## config.mk

```make
export PLATFORM = asap7
export DESIGN_NAME = mux_sel_arbiter
export DESIGN_NICKNAME = d
export VERILOG_FILES = /design/src/rtl/mux_sel_arbiter_pkg.sv /design/src/rtl/mux_sel_arbiter_rr_pick.sv /design/src/rtl/mux_sel_arbiter.sv
export SDC_FILE = /design/constraint.sdc
export NUM_CORES = 1
export LEC_CHECK = 0
export ABC_AREA = 0
export CORE_ASPECT_RATIO = 0.7
export CORE_MARGIN = 1
export CORE_UTILIZATION = 60
export CORNER = TC
export DETAILED_ROUTE_END_ITERATION = 8
export DONT_BUFFER_PORTS = 1
export MAX_ROUTING_LAYER = M5
export PLACE_DENSITY = 0.78
export SYNTH_ARGS = -nofsm -noshare
export SYNTH_HDL_FRONTEND = slang
export SYNTH_SLANG_ARGS = --single-unit
```

## constraint.sdc

```tcl
# times in ps, capacitances in fF
create_clock -name clk -period 1690 [get_ports clk]
set_input_delay 338 -clock clk [delete_from_list [all_inputs] [get_ports clk]]
set_output_delay 338 -clock clk [all_outputs]
set_load 1 [all_outputs]
```

## src/rtl/mux_sel_arbiter_pkg.sv

```systemverilog
// Shared constants and state encoding for the mux32to1 select arbiter.
package mux_sel_arbiter_pkg;

   localparam int N_REQ  = 32;
   localparam int SEL_W  = 5;
   localparam int CNT_W  = 8;
   localparam int HOLD_W = 16;

   typedef enum logic [1:0] {
      ST_IDLE   = 2'd0,
      ST_SETTLE = 2'd1,
      ST_GRANT  = 2'd2
   } state_e;

endpackage

```

## src/rtl/mux_sel_arbiter_rr_pick.sv

```systemverilog
// Round-robin picker: rotate by ptr, find lowest set bit, rotate back.
module rr_pick32
   import mux_sel_arbiter_pkg::*;
(
   input  logic [N_REQ-1:0] req,
   input  logic [SEL_W-1:0] ptr,
   output logic [SEL_W-1:0] idx,
   output logic             any
);

   logic [N_REQ-1:0] rot;
   logic [SEL_W-1:0] off;

   // A shift by 32 (ptr==0) yields zero, so no special case is needed.
   assign rot = (req >> ptr) | (req << (6'd32 - {1'b0, ptr}));

   always_comb begin
      off = '0;
      for (int i = N_REQ-1; i >= 0; i--) begin
         if (rot[i]) off = SEL_W'(i);
      end
   end

   assign idx = off + ptr;
   assign any = |req;

endmodule

```

## src/rtl/mux_sel_arbiter.sv

```systemverilog
// Round-robin owner of the shared 32:1 mux select, with settle and hold timing.
module mux_sel_arbiter
   import mux_sel_arbiter_pkg::*;
#(
   parameter int SETTLE   = 2,
   parameter int MAX_HOLD = 0
)
(
   input  logic             clk,
   input  logic             rst_n,
   input  logic [N_REQ-1:0] req,
   input  logic             done,
   output logic [SEL_W-1:0] sel,
   output logic [N_REQ-1:0] grant,
   output logic             data_valid,
   output logic             busy,
   output logic             timeout
);

   state_e            state_q, state_d;
   logic [SEL_W-1:0]  sel_q, sel_d;
   logic [SEL_W-1:0]  ptr_q, ptr_d;
   logic [N_REQ-1:0]  grant_q, grant_d;
   logic [CNT_W-1:0]  cnt_q, cnt_d;
   logic [HOLD_W-1:0] hold_q, hold_d;
   logic              timeout_q, timeout_d;

   logic [SEL_W-1:0]  win;
   logic              any;
   logic              own_req;
   logic              hold_hit;

   rr_pick32 u_pick (
      .req (req),
      .ptr (ptr_q),
      .idx (win),
      .any (any)
   );

   assign own_req  = req[sel_q];
   assign hold_hit = (MAX_HOLD != 0) &&
                     (hold_q == HOLD_W'(MAX_HOLD - 1));

   always_comb begin
      state_d   = state_q;
      sel_d     = sel_q;
      ptr_d     = ptr_q;
      grant_d   = grant_q;
      cnt_d     = cnt_q;
      hold_d    = hold_q;
      timeout_d = 1'b0;
      unique case (state_q)
         ST_IDLE: begin
            if (any) begin
               sel_d   = win;
               grant_d = N_REQ'(1) << win;
               cnt_d   = CNT_W'(SETTLE);
               hold_d  = '0;
               state_d = (SETTLE > 0) ? ST_SETTLE : ST_GRANT;
            end
         end
         ST_SETTLE: begin
            if (!own_req) begin
               // Abort leaves ptr alone so the same winner stays first.
               state_d = ST_IDLE;
               grant_d = '0;
            end else begin
               cnt_d = cnt_q - CNT_W'(1);
               if (cnt_q <= CNT_W'(1)) state_d = ST_GRANT;
            end
         end
         ST_GRANT: begin
            hold_d = hold_q + HOLD_W'(1);
            if (done || !own_req || hold_hit) begin
               state_d   = ST_IDLE;
               grant_d   = '0;
               ptr_d     = sel_q + SEL_W'(1);
               timeout_d = hold_hit && !done && own_req;
            end
         end
         default: begin
            state_d = ST_IDLE;
            grant_d = '0;
         end
      endcase
   end

   always_ff @(posedge clk or negedge rst_n) begin
      if (!rst_n) begin
         state_q   <= ST_IDLE;
         sel_q     <= '0;
         ptr_q     <= '0;
         grant_q   <= '0;
         cnt_q     <= '0;
         hold_q    <= '0;
         timeout_q <= 1'b0;
      end else begin
         state_q   <= state_d;
         sel_q     <= sel_d;
         ptr_q     <= ptr_d;
         grant_q   <= grant_d;
         cnt_q     <= cnt_d;
         hold_q    <= hold_d;
         timeout_q <= timeout_d;
      end
   end

   assign sel        = sel_q;
   assign grant      = grant_q;
   assign data_valid = (state_q == ST_GRANT);
   assign busy       = (state_q != ST_IDLE);
   assign timeout    = timeout_q;

endmodule

```

# Word level (Yosys, flattened, before mapping)
# Index checks and enable logic that the tools add are counted.
# classes
addsub	4
magnitude_cmp	2
n_eq_ne	7
n_shift	3
muxes	46
bitwise_logic	1
n_reduce_logical	11
# ops
operator	count
2-to-1 mux 5 bit	32
2-to-1 mux 32 bit	3
case mux 32 bit (3 select lines)	1
OR 32 bit	1
OR reduction 32 bit	1
left shift 1 x 5 -> 32 bit, first input constant	1
left shift 32 x 6 -> 32 bit	1
right shift 32 x 5 -> 32 bit	1
2-to-1 mux 8 bit	2
case mux 8 bit (2 select lines)	1
AND reduction 3 bit	3
less-or-equal comparator 8 x 1 -> 1 bit, second input constant	1
2-to-1 mux 2 bit	4
subtractor 8 x 1 -> 8 bit, second input constant	1
less-than comparator 5 x 6 -> 1 bit, second input constant	1
!= test 2 bit, second input constant	3
case mux 2 bit (3 select lines)	1
subtractor 6 x 5 -> 6 bit, first input constant	1
adder 5 x 1 -> 5 bit, second input constant	1
adder 5 bit	1
binary-select mux 1 bit (select 5 bit)	1
AND reduction 2 bit	2
nonzero test 2 bit	2
!= test 3 bit, second input constant	1
7 further kinds	7
# word_totals
register_bits	52
out_inout_bits	40
wordCells	79

# Depth between registers and ports, before layout
# Gate-level depths: netlist (run 1).
# depth
depth_word	39
mapped_depth	22

# Modules after synthesis
# Synthesis (run 1) repeated with hierarchy kept, for this count alone.
# unflattened
cells_unflattened	953
hier_area_um2	109.394
# by_module_without_submodules
mod	n_inst	cells_each	area_per_inst_um2
rr_pick32	1	622	64.691
mux_sel_arbiter	1	331	44.702

# Least setup slack after synthesis (run 1)
# Ideal clock, no wire load.
# synth_timing
kind	input port to flip-flop
startpoint	in req[18]
endpoint	reg grant_q[11], in the netlist grant[11]
setup_time_ps	20.5
arrival_ps	937.5
slack_ps	732.0
stages	17
n_path_buf	0
cell_sequence	OR2x2 > OA211x2 > OA21x2 > OR3x1 > AO32x1 > AO221x1 > OR3x1 > OR3x1 > AOI211x1 > OAI21x1 > OA21x2 > OA211x2 > FAx1 > FAx1 > NOR2x1 > AND3x1 > AO22x1
# synth_between
elab_chain_len	38
word_cells_on_any_way	48
# synth_lines
element	line	source
from (decl)	mux_sel_arbiter.sv:11	input logic [N_REQ-1:0] req,
left shift 32 x 6 -> 32 bit / right shift 32 x 5 -> 32 bit (equally long branches)	mux_sel_arbiter_rr_pick.sv:15	assign rot = (req >> ptr) | (req << (6'd32 - {1'b0, ptr}));
OR 32 bit (*)	mux_sel_arbiter_rr_pick.sv:15	
2-to-1 mux 5 bit (31 in series)	mux_sel_arbiter_rr_pick.sv:20	if (rot[i]) off = SEL_W'(i);
2-to-1 mux 5 bit (*)	mux_sel_arbiter_rr_pick.sv:20	
adder 5 bit (*)	mux_sel_arbiter_rr_pick.sv:24	assign idx = off + ptr;
named net u_pick.idx[2]	mux_sel_arbiter_rr_pick.sv:7	output logic [SEL_W-1:0] idx,
left shift 1 x 5 -> 32 bit (*)	mux_sel_arbiter.sv:56	grant_d = N_REQ'(1) << win;
2-to-1 mux 32 bit (*)	mux_sel_arbiter.sv:54	if (any) begin
case mux 32 bit (3 select lines) (*)	mux_sel_arbiter.sv:52	unique case (state_q)
to (signal assigned)	mux_sel_arbiter.sv:101	grant_q <= grant_d;
to (decl)	mux_sel_arbiter.sv:23	logic [N_REQ-1:0] grant_q, grant_d;
# The timed path passes the listed nets; every way through them passes the cells marked *. The select of a mux whose other input is x is not followed.
# A chain may end at the register's enable or synchronous reset.

# Worst setup path after layout (run 1)
# layout_timing
startpoint	reg ptr_q[1]
endpoint	reg grant_q[11], in the netlist grant[11]
# layout_between
elab_chain_len	39
word_cells_on_any_way	40
# layout_lines
element	line	source
from (decl)	mux_sel_arbiter.sv:22	logic [SEL_W-1:0] ptr_q, ptr_d;
from (signal assigned)	mux_sel_arbiter.sv:100	ptr_q <= ptr_d;
subtractor 6 x 5 -> 6 bit	mux_sel_arbiter_rr_pick.sv:15	
left shift 32 x 6 -> 32 bit	mux_sel_arbiter_rr_pick.sv:15	
OR 32 bit	mux_sel_arbiter_rr_pick.sv:15	
2-to-1 mux 5 bit (32 in series)	mux_sel_arbiter_rr_pick.sv:20	
adder 5 bit (*)	mux_sel_arbiter_rr_pick.sv:24	
named net u_pick.idx[2]	mux_sel_arbiter_rr_pick.sv:7	
left shift 1 x 5 -> 32 bit (*)	mux_sel_arbiter.sv:56	
2-to-1 mux 32 bit (*)	mux_sel_arbiter.sv:54	
case mux 32 bit (3 select lines) (*)	mux_sel_arbiter.sv:52	
# Marked as above.

==> results of run 1 <==
per-layer routing:
metal  vias up  part of all wire [%]  track usage [%]
M3        1293                    40             25.2
M7           -                     0                -
M6           0                     0                -
M1        3603                     -                -
M2        5445                    32             39.4
M5           0                   2.1             1.54
M4         108                    25             8.86
critical path: cells and delay by family (launching register included):
family | cells | cell delay, ps
fa+ha+maj | 2 | 195
flops | 1 | 59
buf+inv | 3 | 261
simple gates | 5 | 172
compound gates | 9 | 279
sequential cells by signal (all words and copies together) (netlist names):
name	cells
state_q	2
sel	5
ptr_q	5
cnt_q	8
grant	32
cell type report:
| cell class | instances | area [µm²] |
|---|---|---|
| timing repair buffer | 8 | 0.700 |
| fill | 1030 | 72.2 |
| clock buffer | 8 | 1.09 |
| sequential | 52 | 19.7 |
| inverter | 74 | 3.30 |
| tie | 53 | 2.32 |
| multi-input combinational | 764 | 84.4 |
| tap | 84 | 2.45 |
cell families (layout without fill, tap and decap cells):
kind of cell	count (synthesis)	after routing	share of synthesized area, %
adder cells (fa/ha/maj)	3	3	0.474
buffers and inverters	155	90	8.48
AO/OA/AOI/OAI	398	398	43.3
other	2	53	0.0768
flip-flops	52	52	17.3
AND/OR/NAND/NOR	344	344	27.7
XOR/XNOR	19	19	2.68
layout by cell type (no fill, tap or decap), drive strengths merged:
cell type and n:
NOR2 29, AND4 11, INV 74, AO32 37, BUF 16, OR5 8
OR4 17, AND3 38, TIELO 1, OR2 41, AO221 21, XNOR2 18
OA222 1, AOI211 10, OA31 12, AOI22 1, OAI21 11, OAI22 1
AO31 6, DFFASRHQN 52, NAND2 40, OA21 71, TIEHI 52, AO22 7
AND5 3, AO21 66, OA211 116, AO211 17, MAJ 1, NOR3 6
AO33 3, OR3 87, AOI221 5, XOR2 1, FA 2, NAND3 2
AOI21 13, AND2 62
path summary, 6_finish.rpt:
| path | slack, ps | startpoint | to | cells after the start |
|---|---|---|---|---|
| worst max-delay path | 690 | ptr_q[1] | grant[11] | 19 |
| worst min-delay path | 71 | grant[13] | grant[13] | 2 |
| worst max register to register | 690 | ptr_q[1] | grant[11] | 19 |
| worst min register to register | 71 | grant[13] | grant[13] | 2 |
| max in group asynchronous | 1412 | rst_n | grant[29] | 0 |
| min in group asynchronous | 251 | rst_n | ptr_q[0] | 0 |
through the flow:
| step | std cells | worst slack [ps] | hold WS (ps) | utilization, % |
|---|---|---|---|---|
| floorplan | 1024 | 732 | 69.7 | - |
| detailed placement | 1035 | 662 | 73.1 | 60.7 |
| finish | 1043 | 690 | 71.3 | 61.2 |
| CTS | 1043 | 709 | 71.9 | 61.2 |
| global route | 1043 | 653 | 74.2 | 61.2 |
| global placement | 1035 | 678 | 72.8 | 60.7 |
==> impl_results.md, run 1 <==
- Status: completed
- Routability Congestion: 0.766
- Clk pin slew, worst setup/hold paths: 30 ps
- GRT Resource Usage Total: 19.8%
- Post-cts sizing count: 0
- Synthesized flop and latch total: 52
- Die span in y: 13.5 µm
- Worst-Skew Late Latency: a little under 60 ps
- Critical Path End Type: flip-flop
- Num CTS Buffers: 5
- Nets@finish: a little under 1,000
- CTS Sinks: 52
- Unrepaired setup endpoints after global routing: false
- Mapped cell area: between 100 and 150 µm²
- Clock skew: 3.55 ps
- WL/cell: about 3.1 µm
- H-tree depth: 2
- Final Cell Area: 114 µm²
- First-pass GRT wire length: roughly 4.8 mm
- Period Utilization, post-route: 59.2%
- Cell taking the most area after synthesis: DFFASRHQNx1
- Setup_tns: 0 ps
- Average size of a mapped cell: around 0.12 µm²
- Ys flop type: DFFASRHQNx1
- WP data required: between 1500 and 2000 ps
- Drt drc: 0
- Share of post-route cells with drive strength above 1: 38.7%
- CTS hold repair buffers: 0
- Routed via count: 10,400
- Vias in the first global route: 8,360
- Slowest library cell on the worst path: FAx1
- CP Cell Sequence: BUFx3, INVx2, BUFx3, OA211x2, OA21x2, OR3x1, AO33x2, NOR2x1, AOI211x1, OR3x1, AOI211x1, OAI21x1, OA21x2, OA211x2, FAx1, FAx1, NOR2x1, AND3x1, AO22x1
- Layout Area Growth over Synthesis: 0.103%
- Max_cap viols: 0
- Vias/cell: 10.0
- Register area share after synthesis: about 17%
- Grt ovf: 0
- Placed cell areas: 113 µm²
- Fmax: approximately 1 GHz
- Final setup viols: 0
- Critical path launch point type: flip-flop
- CTS tree: done
- DR iter-0 viols: 531
- Setup Buffers After CTS: 0
- Count leader, synth: OA211x2
- Root Driver: BUFx4
- Clock period minus worst slack: 1001 ps
- Largest net degree at the start of global routing: 67
- Port Buf Inserts: 0
- Die Span X: between 15 and 20 µm
- Final hold violation count: 0
- DIE AREA: 250 µm²
- Initial core utilization: 61.2%
- Rel. slew slack: 31.8%
- Diodes inserted: 0
- Main area contributors after synthesis: DFFASRHQNx1, OA211x2, OR3x1
- DPL Wire Length: 2.48 mm
- M4 routed WL: around 800 µm
- Core Rows: 42
- Top-area cell type share of the netlist area: 17.3%
- Io pins: 75
- Yosys warnings: 1
- Critical Path Max Stage Delay: 146 ps
- Netlist cell types: 46
- Drt pass-1 iters: 4
- M3 Routed Length: ~1.3 mm
- Synth top cells by count: OA211x2, OR3x1, INVx1
- Arr. time, crit path: 1043 ps
- Std-Cell Core Area: ~190 µm²
- Fin. max-slew vios: 0
- CTS max path bufs: 2
- CP Class: flip-flop to flip-flop
- Worst Tran Pin Value: 218 ps
- Worst Hold Class: flip-flop to flip-flop
- Post-DRT Antenna Nets: 0
- Crit Path Max Fanout: between 60 and 70
- M2 Wirelength: about 1.1 mm
- Final WL: 3.28 mm
- Post-Synthesis Cells: 973
- Post-synth ARST share: 100%
Power of run 1 is not shown: default switching activity piles up to over one toggle a cycle in this logic, so the estimate is an artifact.
==> run 2, diff against run 1 <==
--- a/config.mk
+++ b/config.mk
@@ -8,12 +8,12 @@
 export ABC_AREA = 0
 export CORE_ASPECT_RATIO = 0.7
 export CORE_MARGIN = 1
-export CORE_UTILIZATION = 60
+export CORE_UTILIZATION = 59
 export CORNER = TC
 export DETAILED_ROUTE_END_ITERATION = 8
 export DONT_BUFFER_PORTS = 1
 export MAX_ROUTING_LAYER = M5
-export PLACE_DENSITY = 0.78
+export PLACE_DENSITY = 0.8
 export SYNTH_ARGS = -nofsm -noshare
 export SYNTH_HDL_FRONTEND = slang
 export SYNTH_SLANG_ARGS = --single-unit
==> constraint.sdc (replaced) <==
# times in ps, capacitances in fF
create_clock -name clk -period 826 [get_ports clk]
set_input_delay 165.2 -clock clk [delete_from_list [all_inputs] [get_ports clk]]
set_output_delay 165.2 -clock clk [all_outputs]
set_load 1 [all_outputs]
==> run 2 against run 1 <==
Against the previous run: via count increased by 0.76%; register-to-register slack got worse by 660 ps; clock-buffer cell count unchanged; wire length decreased by 0.18%; first-iteration DRC count increased by 7.5%; flip-flop and latch count unchanged.
==> impl_results.md, run 2 (synthesis gave the netlist of run 1 again) <==
- Status: completed
- Io pins: between 70 and 80
- Number of flip-flops under the largest register name: 32
- Std-Cell Core Area: 188 µm²
- Core Rows: between 40 and 50
- Drt drc: 0
- Period Utilization, post-route: 97.0%
- CP Class: flip-flop to flip-flop
- Critical Path End Type: flip-flop
- Final hold violation count: 0
- Vias in the first global route: 8,431
- CTS tree: done
- CTS hold repair buffers: 0
- Cell mode on critical path: OR3x1
- Placed cell areas: 115 µm²
- Worst Tran Pin Value: 203 ps
- Dpl cells: 1,053
- Critical path launch point type: flip-flop
- GRT Resource Usage Total: 19.5%
- Max_cap viols: 0
- Routability Congestion: roughly 0.78
- DPL Wire Length: 2.56 mm
- Die Span X: 18.6 µm
- Most common cell after layout, fill and taps aside: OA211x2
- Root Driver: BUFx4
- Clock period minus worst slack: 801 ps
- Clock skew: 3.77 ps
- Share of post-route cells with drive strength above 1: between 30 and 40%
- Worst-Skew Late Latency: 58 ps
- Rel. slew slack: ~37%
- Origin of the critical flop-to-flop path: ptr_q[0]
- Setup Buffers After CTS: 0
- WP data required: slightly below 900 ps
- Critical Path Max Stage Delay: 94 ps
- Post-DRT Antenna Nets: 0
- Fin cells: around 1,100
- M4 routed WL: a little under 800 µm
- Setup_tns: 0 ps
- WL/cell: 3.08 µm
- Largest net degree at the start of global routing: 65
- DR iter-0 viols: 571
- DIE AREA: 253 µm²
- Drt pass-1 iters: 4
- Port Buf Inserts: 0
- Crit path depth: 18
- CTS max path bufs: 2
- Grt ovf: 0
- Fmax: 1.25 GHz
- Final WL: 3.27 mm
- Reg2reg path depth: 18
- Unrepaired setup endpoints after global routing: false
- Crit path launch: ptr_q[0]
- CTS Sinks: 52
- Final setup viols: 0
- Reg2Reg Setup Slack: 25 ps
- Buf+Inv Stages, Crit Path: 2
- Terminus of the critical flop-to-flop path: grant[10]
- CP endpoint: grant[10]
- Nets@finish: 1,014
- Most frequent cells in the layout: OA211x2, OR3x1, INVx1, OA21x2, AO21x1
- Worst Hold Class: flip-flop to flip-flop
- Arr. time, crit path: 854 ps
- Post-cts sizing count: 0
- H-tree depth: 2
- Clk pin slew, worst setup/hold paths: ~27 ps
- Routed via count: 10,500
- Layout Area Growth over Synthesis: 1.69%
- M2 Wirelength: 1.10 mm
- Vias/cell: 9.91
- Slowest library cell on the worst path: DFFASRHQNx1
- Num CTS Buffers: 5
- First-pass GRT wire length: 4.76 mm
- Fin. max-slew vios: 0
- Fillcell total: 995
- Final Cell Area: around 120 µm²
- Critical path's top delay family: compound AO/OA/AOI/OAI gates
- Die span in y: 13.6 µm
- M3 Routed Length: 1.32 mm
- Diodes inserted: 0
- CP Cell Sequence: INVx2, OA211x2, OA21x2, OR3x1, AO32x1, AO221x1, OR3x1, OR3x1, AOI211x1, OAI21x1, OA21x2, OA211x2, FAx1, INVx1, AO221x1, AND4x1, OR4x1, AO32x1
- Initial core utilization: 60.6%
- Crit Path Max Fanout: 31
[run 2: cell types whose count changed in the layout (fill, tap and decap cells not counted), sizes merged]
cell  previous run  this run
BUF             16        35
[run 2: metal layers]
layer	track usage [%]	part of all wire (%)	vias to the layer above
M3	24.9	40	1275
M1	-	-	3641
M2	38.9	33	5518
M5	1.58	2.1	0
M7	-	0	-
M4	8.37	24	94
M6	-	0	0
[run 2: worst min path at each step]
stage | to | startpoint | slack [ps] | cells after the start
floorplan | cnt_q[5] | cnt_q[5] | 70 | 3
finish | grant[1] | grant[1] | 72 | 2
global placement | grant[0] | grant[0] | 73 | 2
global route | grant[3] | grant[3] | 74 | 2
detailed placement | grant[0] | grant[0] | 73 | 2
CTS | grant[0] | grant[0] | 72 | 2
[run 2: final cells by class]
| class | instances | area, µm² | area share, % |
|---|---|---|---|
| Inverter | 74 | 3.30 | 2.85 |
| Tap cell | 84 | 2.45 | 2.12 |
| Clock buffer | 8 | 0.831 | 0.718 |
| Tie cell | 53 | 2.32 | 2.00 |
| Multi-Input combinational cell | 764 | 84.4 | 72.9 |
| Sequential cell | 52 | 19.7 | 17.0 |
| Timing Repair Buffer | 27 | 2.77 | 2.39 |
[run 2: worst register-to-register path: cells and delay by family (launching register included)]
kind            cells  stage delay, ps
compound gates     10             383
flops               1              94
buf+inv             2              85
fa+ha+maj           1              48
simple gates        5             187
[run 2: stage by stage]
| step | hold slack, ps | setup slack (ps) | util [%] |
|---|---|---|---|
| 4_1_cts | 72.0 | 31.8 | 61.5 |
| 3_5_place_dp | 73.1 | 30.1 | 61.1 |
| 2_1_floorplan | 69.7 | 40.8 | - |
| 3_3_place_gp | 72.6 | 35.4 | 61.1 |
| 5_1_grt | 73.5 | 8.33 | 61.6 |
| 6_report | 71.9 | 25.2 | 61.6 |
Power of run 2 is left out for the same reason.
==> run 3, diff against run 2 <==
--- a/config.mk
+++ b/config.mk
@@ -8,12 +8,12 @@
 export ABC_AREA = 0
 export CORE_ASPECT_RATIO = 0.7
 export CORE_MARGIN = 1
-export CORE_UTILIZATION = 59
+export CORE_UTILIZATION = 60
 export CORNER = TC
 export DETAILED_ROUTE_END_ITERATION = 8
 export DONT_BUFFER_PORTS = 1
 export MAX_ROUTING_LAYER = M5
-export PLACE_DENSITY = 0.8
+export PLACE_DENSITY = 0.78
 export SYNTH_ARGS = -nofsm -noshare
 export SYNTH_HDL_FRONTEND = slang
 export SYNTH_SLANG_ARGS = --single-unit
==> constraint.sdc (replaced) <==
# times in ps, capacitances in fF
create_clock -name clk -period 819 [get_ports clk]
set_input_delay 163.8 -clock clk [delete_from_list [all_inputs] [get_ports clk]]
set_output_delay 163.8 -clock clk [all_outputs]
set_load 1 [all_outputs]
==> run 3 against run 2 <==
Against the previous run: critical path depth up 1; fmax rose by 0.20%; die area shrank 1.5%; cell count about the same; clock skew grew 0.31 ps; critical endpoint is now grant[4]; highest routed layer unchanged.
==> impl_results.md, run 3 (synthesis gave the netlist of run 1 again) <==
- Status: completed
- Drt pass-1 iters: 4
- DR iter-0 viols: 590
- Diodes inserted: 0
- Clk pin slew, worst setup/hold paths: about 29 ps
- Most frequent cells in the layout: OA211x2, OR3x1, INVx1, OA21x2, AO21x1
- Final setup viols: 0
- Post-DRT Antenna Nets: 0
- Setup_tns: 0 ps
- Fillcell total: roughly 1,000
- H-tree depth: 2
- Initial core utilization: 61.2%
- Crit Path Max Fanout: 21
- Root Driver: BUFx4
- Arr. time, crit path: 853 ps
- Io pins: 75
- Rel. slew slack: 35.6%
- CTS Sinks: 52
- CP Class: flip-flop to flip-flop
- Worst-Skew Late Latency: 60 ps
- DIE AREA: 250 µm²
- Period Utilization, post-route: 97.6%
- Nets@finish: 1,016
- Std-Cell Core Area: around 190 µm²
- Hold Crit Endpoint: grant[3]
- Core Rows: between 40 and 50
- GRT Resource Usage Total: 19.8%
- M2 Wirelength: 1.13 mm
- Num CTS Buffers: 5
- Number of flip-flops under the largest register name: 32
- Vias in the first global route: approximately 8,400
- Fmax: about 1.3 GHz
- CTS hold repair buffers: 0
- Fin. max-slew vios: 0
- Clock period minus worst slack: 799 ps
- Critical Path End Type: flip-flop
- First-pass GRT wire length: 4.80 mm
- Die span in y: 13.5 µm
- Worst Hold Class: flip-flop to flip-flop
- M4 routed WL: ~770 µm
- Clock skew: a little over 4 ps
- Max_cap viols: 0
- CTS tree: done
- Drt drc: 0
- Dpl cells: 1,055
- Origin of the critical flop-to-flop path: ptr_q[1]
- Grt ovf: 0
- Most common cell after layout, fill and taps aside: OA211x2
- Worst Tran Pin Value: a little over 200 ps
- Layout Area Growth over Synthesis: 1.54%
- Final Cell Area: about 120 µm²
- Fin cells: 1,063
- Vias/cell: 9.86
- Area of the multi-input gates: 84.4 µm²
- Routability Congestion: 0.795
- FF+latch area: 19.7 µm²
- CTS max path bufs: 2
- Hold wc startpoint: grant[3]
- Routed via count: 10,500
- WL/cell: 3.07 µm
- Final WL: 3.26 mm
- Largest net degree at the start of global routing: 86
- Share of post-route cells with drive strength above 1: 39.9%
- Port Buf Inserts: 0
- DPL Wire Length: 2.57 mm
- Placed cell areas: 115 µm²
- M3 Routed Length: roughly 1.3 mm
- Critical path launch point type: flip-flop
- Die Span X: 18.5 µm
- Final hold violation count: 0
- Hold path cells: 2
- WP data required: 872 ps
- Reg2Reg Setup Slack: 20 ps
- Reg2reg path depth: 19
- Terminus of the critical flop-to-flop path: grant[4]
- Unrepaired setup endpoints after global routing: false
-- run 3: changes by cell type in the layout (fill, tap and decap cells not counted) --
| cell | change |
|---|---|
| BUFx3 | +6 |
| BUFx6f | -5 |
| BUFx2 | -2 |
| INVx3 | +2 |
| BUFx10 | +1 |
| BUFx8 | -1 |
-- run 3: worst max path at each step --
stage / from / end / slack [ps] / cells past startpoint
6_report: ptr_q[1] / grant[4] / 20 / 19
5_1_grt: ptr_q[1] / grant[12] / 4 / 21
4_1_cts: ptr_q[1] / grant[4] / 28 / 19
3_5_place_dp: req[19] / grant[12] / 24 / 19
3_3_place_gp: req[19] / grant[7] / 33 / 19
2_1_floorplan: req[18] / grant[11] / 35 / 17
-- run 3: area by class of cell --
class	instances	share of cell area [%]
multi-input cells	764	73.0
inverters	74	2.85
well taps	84	2.12
clock buffers	5	0.441
repair buffers	29	2.40
flip-flops and latches	52	17.0
tie cells	53	2.00
clock inverters	2	0.126
-- run 3: through the flow --
stage                     setup slack (ps)  util (%)  hold WS [ps]
after floorplan                       35.2         -          69.7
after global placement                33.0      61.7          72.5
after detailed placement              23.7      61.7          73.0
after CTS                             28.5      62.1          71.9
after global routing                  3.79      62.1          72.8
final                                 19.8      62.1          71.6
-- run 3: what timing repair did --
action,in CTS,in global routing
resized for setup,0,0
setup buffers,0,1
setup endpoints to repair,0,1
-- run 3: metal layers --
metal / vias to the layer above / GRT usage [%] / part of all wire, %
M4: 88 / 8.57 / 24
M3: 1286 / 24.5 / 39
M6: 0 / - / 0
M1: 3644 / - / -
M7: - / - / 0
M2: 5465 / 39.9 / 34
M5: 0 / 2.27 / 2.7
-- run 3: worst max-delay path, cell delays in order, from the launching register on --
cell         delay [ps]
DFFASRHQNx1          90
BUFx3                52
AND4x1               47
BUFx3                32
XNOR2x2              53
AO21x1               32
AO31x2               23
AO22x1               31
OR3x1                30
OR3x1                29
AOI211x1             22
OAI21x1              19
OA21x2               28
OA211x2              33
FAx1                 48
INVx1                25
AO221x1              41
AND4x1               20
OR4x1                74
AO32x1               49
Power of run 3 is left out for the same reason.
